[src/rtl/traffic_ctrl_n.sv]
// rtl/traffic_ctrl_n.sv - N-approach round-robin traffic-light controller with blink mode
//
// Purpose: serves NUM_DIR approaches in turn (green -> yellow -> all-red
// clearance) and switches every approach to blinking yellow while modo=1.
// Lamp outputs are Moore, decoded from state and cur_dir only.
//
// Optional build macro: DEMAND_SKIP_EN -- when defined, the next approach is
// the first one (after the current, current last) with demand asserted in the
// final all-red cycle; otherwise demand is ignored and order is round-robin.
//
// Ports:
//   clk      in   clock, all state changes on the rising edge
//   reset    in   asynchronous active-high reset
//   modo     in   0 = normal cycling, 1 = blink mode
//   demand   in   [NUM_DIR] per-approach request (DEMAND_SKIP_EN only)
//   green    out  [NUM_DIR] green lamps
//   yellow   out  [NUM_DIR] yellow lamps
//   red      out  [NUM_DIR] red lamps
//   cur_dir  out  [$clog2(NUM_DIR)] approach currently served

module traffic_ctrl_n #(
  parameter int NUM_DIR  = 2,
  parameter int T_GREEN  = 4,
  parameter int T_YELLOW = 1,
  parameter int T_ALLRED = 1,
  parameter int T_BLINK  = 1
) (
  input  logic                       clk,
  input  logic                       reset,
  input  logic                       modo,
  input  logic [NUM_DIR-1:0]         demand,
  output logic [NUM_DIR-1:0]         green,
  output logic [NUM_DIR-1:0]         yellow,
  output logic [NUM_DIR-1:0]         red,
  output logic [$clog2(NUM_DIR)-1:0] cur_dir
);

  localparam int DIR_W = $clog2(NUM_DIR);
  localparam int T_GY  = (T_GREEN > T_YELLOW) ? T_GREEN : T_YELLOW;
  localparam int T_AB  = (T_ALLRED > T_BLINK) ? T_ALLRED : T_BLINK;
  localparam int T_MAX = (T_GY > T_AB) ? T_GY : T_AB;
  localparam int TMR_W = $clog2(T_MAX + 1);

  // Terminal timer values: a state of duration T exits when timer == T-1.
  localparam logic [TMR_W-1:0] G_LAST = TMR_W'(T_GREEN - 1);
  localparam logic [TMR_W-1:0] Y_LAST = TMR_W'(T_YELLOW - 1);
  localparam logic [TMR_W-1:0] A_LAST = TMR_W'(T_ALLRED - 1);
  localparam logic [TMR_W-1:0] B_LAST = TMR_W'(T_BLINK - 1);
  localparam logic [DIR_W-1:0] DIR_LAST = DIR_W'(NUM_DIR - 1);

  if (NUM_DIR < 2 || T_GREEN < 1 || T_YELLOW < 1 || T_ALLRED < 1 || T_BLINK < 1) begin : g_param_check
    $error("traffic_ctrl_n: NUM_DIR must be >= 2 and every duration >= 1");
  end

  typedef enum logic [2:0] {
    S_GREEN,
    S_YELLOW,
    S_ALLRED,
    S_BLINK_ON,
    S_BLINK_OFF
  } state_t;

  state_t             state, state_n;
  logic [TMR_W-1:0]   timer, timer_n;
  logic [DIR_W-1:0]   dir_n;
  logic [DIR_W-1:0]   rr_next;
  logic [DIR_W-1:0]   next_dir;
  logic [NUM_DIR-1:0] dir_onehot;

  // Wrap explicitly so non-power-of-two NUM_DIR never reaches an unused index.
  assign rr_next = (cur_dir == DIR_LAST) ? '0 : cur_dir + DIR_W'(1);

`ifdef DEMAND_SKIP_EN
  logic [DIR_W-1:0] cand;
  logic [DIR_W-1:0] skip_next;
  logic             found;

  // Walk cur_dir+1 .. cur_dir+NUM_DIR; the current approach is visited last.
  always_comb begin
    cand      = cur_dir;
    skip_next = rr_next;
    found     = 1'b0;
    for (int k = 0; k < NUM_DIR; k++) begin
      cand = (cand == DIR_LAST) ? '0 : cand + DIR_W'(1);
      if (!found && demand[cand]) begin
        skip_next = cand;
        found     = 1'b1;
      end
    end
  end

  assign next_dir = skip_next;
`else
  logic unused_demand;

  assign unused_demand = ^demand;
  assign next_dir      = rr_next;
`endif

  always_ff @(posedge clk or posedge reset) begin
    if (reset) begin
      state   <= S_GREEN;
      cur_dir <= '0;
      timer   <= '0;
    end else begin
      state   <= state_n;
      cur_dir <= dir_n;
      timer   <= timer_n;
    end
  end

  // Mode changes are tested before timer expiry so they win on a tie.
  always_comb begin
    state_n = state;
    dir_n   = cur_dir;
    timer_n = timer + TMR_W'(1);
    case (state)
      S_GREEN: begin
        if (modo) begin
          state_n = S_BLINK_ON;
          timer_n = '0;
        end else if (timer == G_LAST) begin
          state_n = S_YELLOW;
          timer_n = '0;
        end
      end
      S_YELLOW: begin
        if (modo) begin
          state_n = S_BLINK_ON;
          timer_n = '0;
        end else if (timer == Y_LAST) begin
          state_n = S_ALLRED;
          timer_n = '0;
        end
      end
      S_ALLRED: begin
        if (modo) begin
          state_n = S_BLINK_ON;
          timer_n = '0;
        end else if (timer == A_LAST) begin
          state_n = S_GREEN;
          dir_n   = next_dir;
          timer_n = '0;
        end
      end
      S_BLINK_ON: begin
        if (!modo) begin
          state_n = S_GREEN;
          dir_n   = '0;
          timer_n = '0;
        end else if (timer == B_LAST) begin
          state_n = S_BLINK_OFF;
          timer_n = '0;
        end
      end
      S_BLINK_OFF: begin
        if (!modo) begin
          state_n = S_GREEN;
          dir_n   = '0;
          timer_n = '0;
        end else if (timer == B_LAST) begin
          state_n = S_BLINK_ON;
          timer_n = '0;
        end
      end
      default: begin
        state_n = S_GREEN;
        dir_n   = '0;
        timer_n = '0;
      end
    endcase
  end

  assign dir_onehot = NUM_DIR'(1) << cur_dir;

  always_comb begin
    green  = '0;
    yellow = '0;
    red    = '0;
    case (state)
      S_GREEN: begin
        green = dir_onehot;
        red   = ~dir_onehot;
      end
      S_YELLOW: begin
        yellow = dir_onehot;
        red    = ~dir_onehot;
      end
      S_ALLRED: begin
        red = '1;
      end
      S_BLINK_ON: begin
        yellow = '1;
      end
      default: begin
        green  = '0;
        yellow = '0;
        red    = '0;
      end
    endcase
  end

endmodule

[config.mk]
export PLATFORM = ihp-sg13g2
export DESIGN_NAME = traffic_ctrl_n
export DESIGN_NICKNAME = d
export VERILOG_FILES = /design/src/rtl/traffic_ctrl_n.sv
export SDC_FILE = /design/constraint.sdc
export NUM_CORES = 1
export LEC_CHECK = 0
export BUFFER_PORTS_ARGS = -buffer_cell sg13g2_buf_4
export CORE_AREA = 22 22 85 88
export DETAILED_ROUTE_END_ITERATION = 16
export DIE_AREA = 0 0 107 110
export HOLD_SLACK_MARGIN = 0.05
export PLACE_DENSITY_LB_ADDON = 0.15
export SLEW_MARGIN = 20
export SYNTH_ARGS = -nofsm -noshare
export SYNTH_HDL_FRONTEND = slang
export SYNTH_SLANG_ARGS = --single-unit
[constraint.sdc]
create_clock -name clk -period 1.1 [get_ports clk]
set_input_delay 0.22 -clock clk [delete_from_list [all_inputs] [get_ports clk]]
set_output_delay 0.22 -clock clk [all_outputs]
set_load 0.01 [all_outputs]
==> results of run 1 <==
layer usage:
layer / vias up / global-route usage [%] / share of wire [%]
Metal3: 6 / 3.025 / 33
Metal2: 204 / 7.516 / 65
Metal4: 0 / 0 / 1.6
Metal1: 273 / - / -
Metal5: - / 0 / 0
worst paths after layout:
| check | depth (start not counted) | end | slack (ns) |
|---|---|---|---|
| max reg2reg | 5 | cur_dir | 0.17 |
| min | 3 | state[2] | 0.30 |
| max in group asynchronous | 2 | state[1] | 0.65 |
| min reg2reg | 2 | timer[1] | 0.33 |
| max | 4 | red[1] | 0.1 |
| min in group asynchronous | 2 | state[0] | 0.43 |
final cells by class:
type / instances / area, um^2
fillers: 287 / 2896
multi-input cells: 51 / 542.5
flip-flops and latches: 7 / 344.7
repair buffers: 16 / 188.7
inverters: 6 / 36.29
clock buffers: 3 / 27.22
clock inverters: 1 / 5.443
cell usage after synthesis (3+ instances only):
master and n:
a21oi_1 9, a22oi_1 3, and2_1 5, dfrbpq_1 7
inv_1 5, nand2_1 3, nand2b_1 4, o21ai_1 6
power by group through the flow:
stage	clock, W	combinational, W	sequential [W]
finish	0.000115	0.000779	0.000577
CTS	0.000123	0.000785	0.000569
global placement	0	0.000784	0.000578
detailed placement	0	0.000783	0.000574
global route	0.000130	0.000871	0.000592
floorplan	0	0.000588	0.000535
layout by cell type, fill, tap and decap left out, types with 2 or more instances in the layout:
cell,instances
o21ai_1,6
a21o_1,2
buf_1,3
nand2b_1,4
xor2_1,2
inv_2,2
dfrbpq_1,6
nand2_1,3
a22oi_1,3
inv_1,5
nor2_1,2
buf_2,7
and2_1,5
a21oi_1,9
buf_4,9
tightest hold or removal path, cell delays in order:
cell	delay [ns]
buf_4	0.07
inv_1	0.08
a21oi_1	0.05
cells by family after synthesis:
kind of cell,count (synthesis)
AOI/OAI and AO/OA,22
xor gates and xnor gates,3
buffers and inverters,11
DFF,7
muxes,1
and+or+nand+nor,25
per-stage QoR:
stage          utilization, %  power [W]
6_report                28.33   0.001472
5_1_grt                 28.33   0.001594
4_1_cts                 27.97   0.001477
3_5_place_dp            27.17   0.001357
3_3_place_gp            27.17   0.001362
2_1_floorplan               -   0.001123
sequential cells by signal, summed over array words and instances, names as in the netlist:
signal / count
state: 3
timer: 3
cur_dir: 1
repair_timing:
action,in CTS,in global routing
setup endpoints to repair,0,4
resized for setup,0,5
hold buffers,0,0
==> impl_results.md, run 1 <==
* H-tree levels at 1
* Compound-cell area share of the yosys netlist at 22.35%
* Fmax at 998.7 MHz
* DRC at 0
* Top cells by area, synth: dfrbpq_1, a21oi_1, o21ai_1
* Worst Clk Skew at 0.003078 ns
* Critical Setup Path Class: flop to output pin
* DRT iter0 DRCs at 39
* Post-synthesis net count at 74
* Crit path launch type: flop
* XOR/XNOR Fraction of Synth Area at 4.364%
* Max_slew headroom at 92.08%
* Min Tclk post-route at 1.001 ns
* Antenna diode count at 0
* CTS buffer count at 3
* Port bufs at 9
* DR WL Metal3 at 625 um
* Cell count after placement at 80
* Final instance count without filler cells at 84
* Worst-path clk slew at 0.04 ns
* Global-route wire length before repair at 3168 um
* Metal4 wire len at 30 um
* Clock sink count at 7
* Seq/Total Area, Yosys at 34.37%
* Setup crit start: state[1]
* Final worst setup slack at 0.09866 ns
* Switching share of power at 35.71%
* Number of max-cap violations at 0
* RSZ-0062 raised after global routing: false
* Vias at 483
* Fin area at 1145 um^2
* CP top delay family: flip-flops
* Yosys reg bits at 7
* Final net count at 90
* YS warnings at 1
* Clock power share at 7.8%
* CP Buf/Inv Count at 2
* Seq pwr share at 39.2%
* Final hold slack at 0.3047 ns
* Grt ovf at 0
* Setup Fix Bufs, Post-CTS at 0
* Crit end category: output pin
* Post-Syn Area per Cell at 14.46 um^2
* Combinational Power Share at 52.9%
* Mapped cell area at 997.9 um^2
* Post-Syn Instances at 69
* Routed len/inst at 22.45 um
* HP Class: input pin to flop
* Synth Flop Type: dfrbpq_1
* Fraction of layout cells with a size suffix above 1 at 27.38%
* Switch Pwr at 0.0005256 W
* Hold path start: modo
* Worst-path fanout max at 8
* Largest net degree at the start of global routing at 9
* CP max-delay cell: dfrbpq_1
* CTS tree: built
* Required @ worst endpoint at 0.88 ns
* Final wirelength at 1886 um
* Root buf cell: buf_2
* First-pass detailed-route iteration total at 4
* Power per cell area at 1286 nW/um^2
* Final ANT Viol Nets at 0
* Largest family of logic cells by synthesized area: simple AND/OR/NAND/NOR gates
* Core region area at 4041 um^2
* HPWL Detailed at 1525 um
* Max-fanout violation count at 0
* IO Count at 12
* Die width at 107 um
* Via density at 5.750
* Max rail drop VDD at 0.005660 V
* Dpl cell area at 1098 um^2
* Data arrival, critical path at 0.78 ns
* Number of distinct library cells after synthesis at 29
* Initial core utilization at 24.70%
* Worst path max stage delay at 0.28 ns
* Setup TNS at 0 ns
* P&R area growth vs syn at 14.73%
* CTS max path bufs at 2
* Fin crit share at 91.03%
* Simple-gate portion of the synthesized area at 25.09%
* Leakage power at 184.1 nW
* RePlAce Congestion at 0.4531
* GRT Overall Usage at 2.507%
* Pre-CTS WS at 0.1765 ns
* Initial antenna violation count at 0
* Final setup vio count at 0
* Vias in the first global route at 501
* # rows at 17
* Worst slew pin tran at 0.1986 ns
* Final Hold Viols at 0
* Wl on Metal2 at 1230 um
* R2R Path Start: timer[0]
* Die Y at 110 um
* Outcome: finished, final reports clean
* Multiplexer share of the synthesized area at 1.818%
* Top-area cell type share of the netlist area at 34.37%
* Internal power at 0.0009463 W
* Die ar. at 11770 um^2
* Crit path cell chain: inv_2 -> nand2_1 -> and2_1 -> buf_4
* Well-Tap Cells at 0
* Max Slew Vio Count at 0
* Clk Latency, worst-skew pair at 0.15 ns
* Synth area leader: dfrbpq_1
(Power assumes the default switching activity.)
==> run 2, diff against run 1 <==
Settings changed: RECOVER_POWER from default to 100.
Clock period 1.1 ns to 1.3 ns, I/O delays scaled along.
==> impl_results.md, run 2 (same netlist as run 1, synthesis figures left out) <==
* Outcome: finished, final reports clean
* Die width at 107 um (unchanged)
* Worst-path clk slew at 0.05 ns (about the same)
* RSZ-0062 raised after global routing: false
* Final worst setup slack at 0.1264 ns (+0.02773 ns)
* IO Count at 12 (unchanged)
* Required @ worst endpoint at 1.04 ns (+0.16 ns)
* Max rail drop VDD at 0.001844 V (-67%)
* Core region area at 4041 um^2 (unchanged)
* Max_slew headroom at 91.42% (-0.66 points)
* Switching share of power at 36.06% (+0.36 points)
* Max-fanout violation count at 0 (unchanged)
* Root buf cell: buf_2
* Clock power share at 8.3% (+0.5 points)
* Internal power at 0.0007528 W (-20%)
* Routed len/inst at 22.10 um (-1.6%)
* HP Class: flop to flop
* Largest net degree at the start of global routing at 9 (unchanged)
* Commonest non-fill, non-tap cell in the layout: a21oi_1
* Critical Setup Path Class: flop to output pin
* Biggest regs: state (3), timer (3), cur_dir (1)
* Worst-path fanout max at 8 (unchanged)
* First-pass detailed-route iteration total at 4 (unchanged)
* Multi-input gate area at 529.8 um^2 (-2.3%)
* Vias at 490 (+1.4%)
* # rows at 17 (unchanged)
* Grt ovf at 0 (unchanged)
* Number of max-cap violations at 0 (unchanged)
* Min Tclk post-route at 1.174 ns
* Die Y at 110 um (unchanged)
* Initial core utilization at 24.70% (unchanged)
* P&R area growth vs syn at 11.64%
* DRC at 0 (unchanged)
* Crit end category: output pin
* Combinational Power Share at 51.6% (-1.3 points)
* Fraction of layout cells with a size suffix above 1 at 9.639% (-18 points)
* Antenna diode count at 0 (unchanged)
* HPWL Detailed at 1484 um (-2.7%)
* Final Hold Viols at 0 (unchanged)
* Global-route wire length before repair at 2930 um (-7.5%)
* Worst slew pin tran at 0.2152 ns (+0.01654 ns)
* CTS max path bufs at 2 (unchanged)
* Leading cell types in the layout, fill and taps excluded: a21oi_1, dfrbpq_1, inv_1, o21ai_1, buf_1
* Register Area at 342.9 um^2 (-0.53%)
* Seq pwr share at 40.1% (+0.9 points)
* Initial antenna violation count at 0 (unchanged)
* Final ANT Viol Nets at 0 (unchanged)
* Clk Latency, worst-skew pair at 0.15 ns (about the same)
* GRT Overall Usage at 2.327% (-0.18 points)
* Pre-CTS WS at 0.2802 ns (+0.1037 ns)
* Fill cells at 287 (unchanged)
* Die ar. at 11770 um^2 (unchanged)
* Final wirelength at 1834 um (-2.8%)
* Setup TNS at 0 ns (unchanged)
* Switch Pwr at 0.0004248 W (-19%)
* Data arrival, critical path at 0.91 ns (+0.13 ns)
* Fin crit share at 90.28%
* Via density at 5.904 (+2.7%)
* H-tree levels at 1 (unchanged)
* Clock sink count at 7 (unchanged)
* Leakage power at 184.6 nW (+0.26%)
* Port bufs at 9 (unchanged)
* Worst Clk Skew at 0.005783 ns (+0.002705 ns)
* Final setup vio count at 0 (unchanged)
* CTS tree: built
* DRT iter0 DRCs at 44 (+13%)
* CTS buffer count at 3 (unchanged)
* Power per cell area at 1057 nW/um^2 (-18%)
* Well-Tap Cells at 0 (unchanged)
* Fmax at 852.1 MHz
* Max Slew Vio Count at 0 (unchanged)
* Post_cts resized at 0 (unchanged)
* Vias in the first global route at 463 (-7.6%)
* CTS Hold Buffers Added at 0 (unchanged)
* Setup Fix Bufs, Post-CTS at 0 (unchanged)
* RePlAce Congestion at 0.4531 (unchanged)
* Crit path launch type: flop
* Final net count at 89 (-1.1%)
## run 2: worst max-delay path, stage by stage (launching register included)
cell           delay [ns]
dfrbpq_1             0.24
buf_1                0.14
nand2b_1             0.13
a21oi_1              0.08
dlygate4sd1_1        0.17
## run 2: through the flow
step / util, % / cell area (um^2) / instances / hold WS [ns] / power [W]
6_report: 27.57 / 1114 / 83 / 0.3268 / 0.001178
3_5_place_dp: 26.90 / 1087 / 79 / 0.3181 / 0.001138
4_1_cts: 27.71 / 1119 / 83 / 0.3326 / 0.001231
5_1_grt: 27.57 / 1114 / 83 / 0.3461 / 0.001272
2_1_floorplan: - / 997.9 / 69 / 0.2987 / 0.0009505
3_3_place_gp: 26.90 / 1087 / 79 / 0.3146 / 0.001147
## run 2: cell type report
type,instances,share of cell area [%]
Timing Repair Buffer,15,15.64
Clock inverter,1,0.4886
Inverter,6,3.094
Sequential cell,7,30.78
Clock buffer,3,2.443
Multi-Input combinational cell,51,47.56
## run 2: path summary, 6_finish.rpt
| kind | cells past startpoint | slack, ns | endpoint | from |
|---|---|---|---|---|
| min reg2reg | 2 | 0.33 | timer[1] | timer[1] |
| max in group asynchronous | 2 | 0.68 | state[0] | reset |
| max reg2reg | 5 | 0.30 | cur_dir | timer[0] |
| min in group asynchronous | 2 | 0.59 | state[2] | reset |
| min | 2 | 0.33 | timer[1] | timer[1] |
| max | 4 | 0.13 | yellow[1] | state[2] |
## run 2: layer usage
| layer | vias to the layer above | wire length, um | track usage (%) | part of all wire [%] |
|---|---|---|---|---|
| Metal5 | - | 0 | 0 | 0 |
| Metal4 | 0 | 12 | 0 | 0.65 |
| Metal3 | 2 | 611 | 2.643 | 33 |
| Metal2 | 217 | 1210 | 7.190 | 66 |
| Metal1 | 271 | - | - | - |
## run 2: power by group through the flow
| stage | sequential, W | combinational, W | clock [W] |
|---|---|---|---|
| detailed placement | 0.000476 | 0.000662 | 0 |
| floorplan | 0.000453 | 0.000497 | 0 |
| CTS | 0.000475 | 0.000656 | 0.0000995 |
| global placement | 0.000484 | 0.000662 | 0 |
| global route | 0.000483 | 0.000681 | 0.000109 |
| finish | 0.000472 | 0.000607 | 0.0000981 |
==> run 3, diff against run 2 <==
Clock period 1.3 ns to 1.2 ns, I/O delays scaled along.
==> impl_results.md, run 3 (same netlist as run 1, synthesis figures left out) <==
* Max_slew headroom at 91.44% (about the same)
* DRT iter0 DRCs at 33 (-25%)
* Root buf cell: buf_2
* Worst-path fanout max at 7 (-1)
* H-tree levels at 1 (unchanged)
* # rows at 17 (unchanged)
* HPWL Detailed at 1483 um (about the same)
* CTS max path bufs at 2 (unchanged)
* Die width at 107 um (unchanged)
* Clk Latency, worst-skew pair at 0.15 ns (about the same)
* CTS tree: built
* HP Class: flop to flop
* Final core utilization at 27.44% (-0.13 points)
* Biggest regs: state (3), timer (3), cur_dir (1)
* Final wirelength at 1815 um (-1.0%)
* Post_cts resized at 0 (unchanged)
* Worst slew pin tran at 0.2146 ns (-0.0005121 ns)
* Highest metal used: Metal4
* Core region area at 4041 um^2 (unchanged)
* Final Hold Viols at 0 (unchanged)
* Well-Tap Cells at 0 (unchanged)
* Power per cell area at 1180 nW/um^2 (+12%)
* Commonest non-fill, non-tap cell in the layout: a21oi_1
* Min Tclk post-route at 1.094 ns
* Critical Setup Path Class: flop to output pin
* Die ar. at 11770 um^2 (unchanged)
* Leakage power at 186.8 nW (+1.2%)
* Final hold slack at 0.3320 ns (+0.005179 ns)
* Setup Fix Bufs, Post-CTS at 0 (unchanged)
* Crit end category: output pin
* Die Y at 110 um (unchanged)
* Final net count at 89 (unchanged)
* DRC at 0 (unchanged)
* Initial antenna violation count at 0 (unchanged)
* Initial core utilization at 24.70% (unchanged)
* Worst-path clk slew at 0.05 ns (about the same)
* P&R area growth vs syn at 11.09%
* Final setup vio count at 0 (unchanged)
* Data arrival, critical path at 0.85 ns (-0.06 ns)
* Via density at 5.892 (-0.20%)
* CTS buffer count at 3 (unchanged)
* Number of max-cap violations at 0 (unchanged)
* First-pass detailed-route iteration total at 4 (unchanged)
* Required @ worst endpoint at 0.96 ns (-0.08 ns)
* RePlAce Congestion at 0.4531 (unchanged)
* Fin crit share at 91.19%
* Metal4 wire len at 8 um (-33%)
* Largest net degree at the start of global routing at 9 (unchanged)
* Final ANT Viol Nets at 0 (unchanged)
* CTS Hold Buffers Added at 0 (unchanged)
* Worst Clk Skew at 0.003741 ns (-0.002042 ns)
* Setup TNS at 0 ns (unchanged)
* Routed len/inst at 21.87 um (-1.0%)
* Fmax at 913.9 MHz
* Max rail drop VDD at 0.005841 V (+220%)
* Max-fanout violation count at 0 (unchanged)
* Leading cell types in the layout, fill and taps excluded: a21oi_1, dfrbpq_1
* RSZ-0062 raised after global routing: false
* Grt ovf at 0 (unchanged)
* Vias at 489 (-0.20%)
* Antenna diode count at 0 (unchanged)
* Vias in the first global route at 485 (+4.8%)
* Outcome: finished, final reports clean
* GRT Overall Usage at 2.291% (-0.036 points)
* Wl on Metal2 at 1204 um (-0.50%)
* Max Slew Vio Count at 0 (unchanged)
* Global-route wire length before repair at 2959 um (+0.99%)
* Port bufs at 9 (unchanged)
* Fraction of layout cells with a size suffix above 1 at 15.66% (+6.0 points)
* Clock sink count at 7 (unchanged)
* Crit path launch type: flop
* IO Count at 12 (unchanged)
* DR WL Metal3 at 602 um (-1.5%)
## run 3: cell count changes in the layout (fill, tap and decap cells not counted), sizes merged
cell         before  now
dlygate4sd1       5    0
buf              11   16
## run 3: layer usage
layer | vias up | GRT usage [%]
Metal4 | 0 | 0
Metal3 | 3 | 2.739
Metal2 | 214 | 6.904
Metal5 | - | 0
Metal1 | 272 | -
## run 3: cell type report
cell class | instances | area (um^2)
clock buffers | 3 | 27.22
clock inverters | 1 | 5.443
fillers | 284 | 2932
inverters | 6 | 34.47
multi-input cells | 51 | 529.8
flip-flops and latches | 7 | 342.9
repair buffers | 15 | 168.7
## run 3: worst max-delay path, cell delays in order (launching register included)
cell      delay (ns)
dfrbpq_1        0.24
buf_1           0.13
nand2b_1        0.13
a21oi_1         0.09
buf_4           0.11
## run 3: power by group
| group | switching (W) | internal, W |
|---|---|---|
| clock | 0.0000502 | 0.0000517 |
| sequential | 0.0000818 | 0.000446 |
| combinational | 0.000338 | 0.000340 |
| total | 0.000470 | 0.000838 |
## run 3: final timing paths
check / start / end / slack [ns] / depth (start not counted)
setup reg to reg: timer[0] / cur_dir / 0.20 / 5
max in group asynchronous: reset / state[2] / 0.60 / 2
hold reg to reg: timer[1] / timer[1] / 0.33 / 2
min in group asynchronous: reset / state[0] / 0.58 / 2
setup / recovery: state[2] / yellow[0] / 0.11 / 4
hold / removal: timer[1] / timer[1] / 0.33 / 2
## run 3: stage by stage
step / area (um^2) / worst slack, ns / instances / total power (W)
6_report: 1109 / 0.1058 / 83 / 0.001308
5_1_grt: 1109 / 0.01324 / 83 / 0.001408
4_1_cts: 1121 / 0.09374 / 83 / 0.001338
3_5_place_dp: 1089 / 0.2183 / 79 / 0.001235
3_3_place_gp: 1089 / 0.2255 / 79 / 0.001243
2_1_floorplan: 997.9 / 0.4079 / 69 / 0.001030
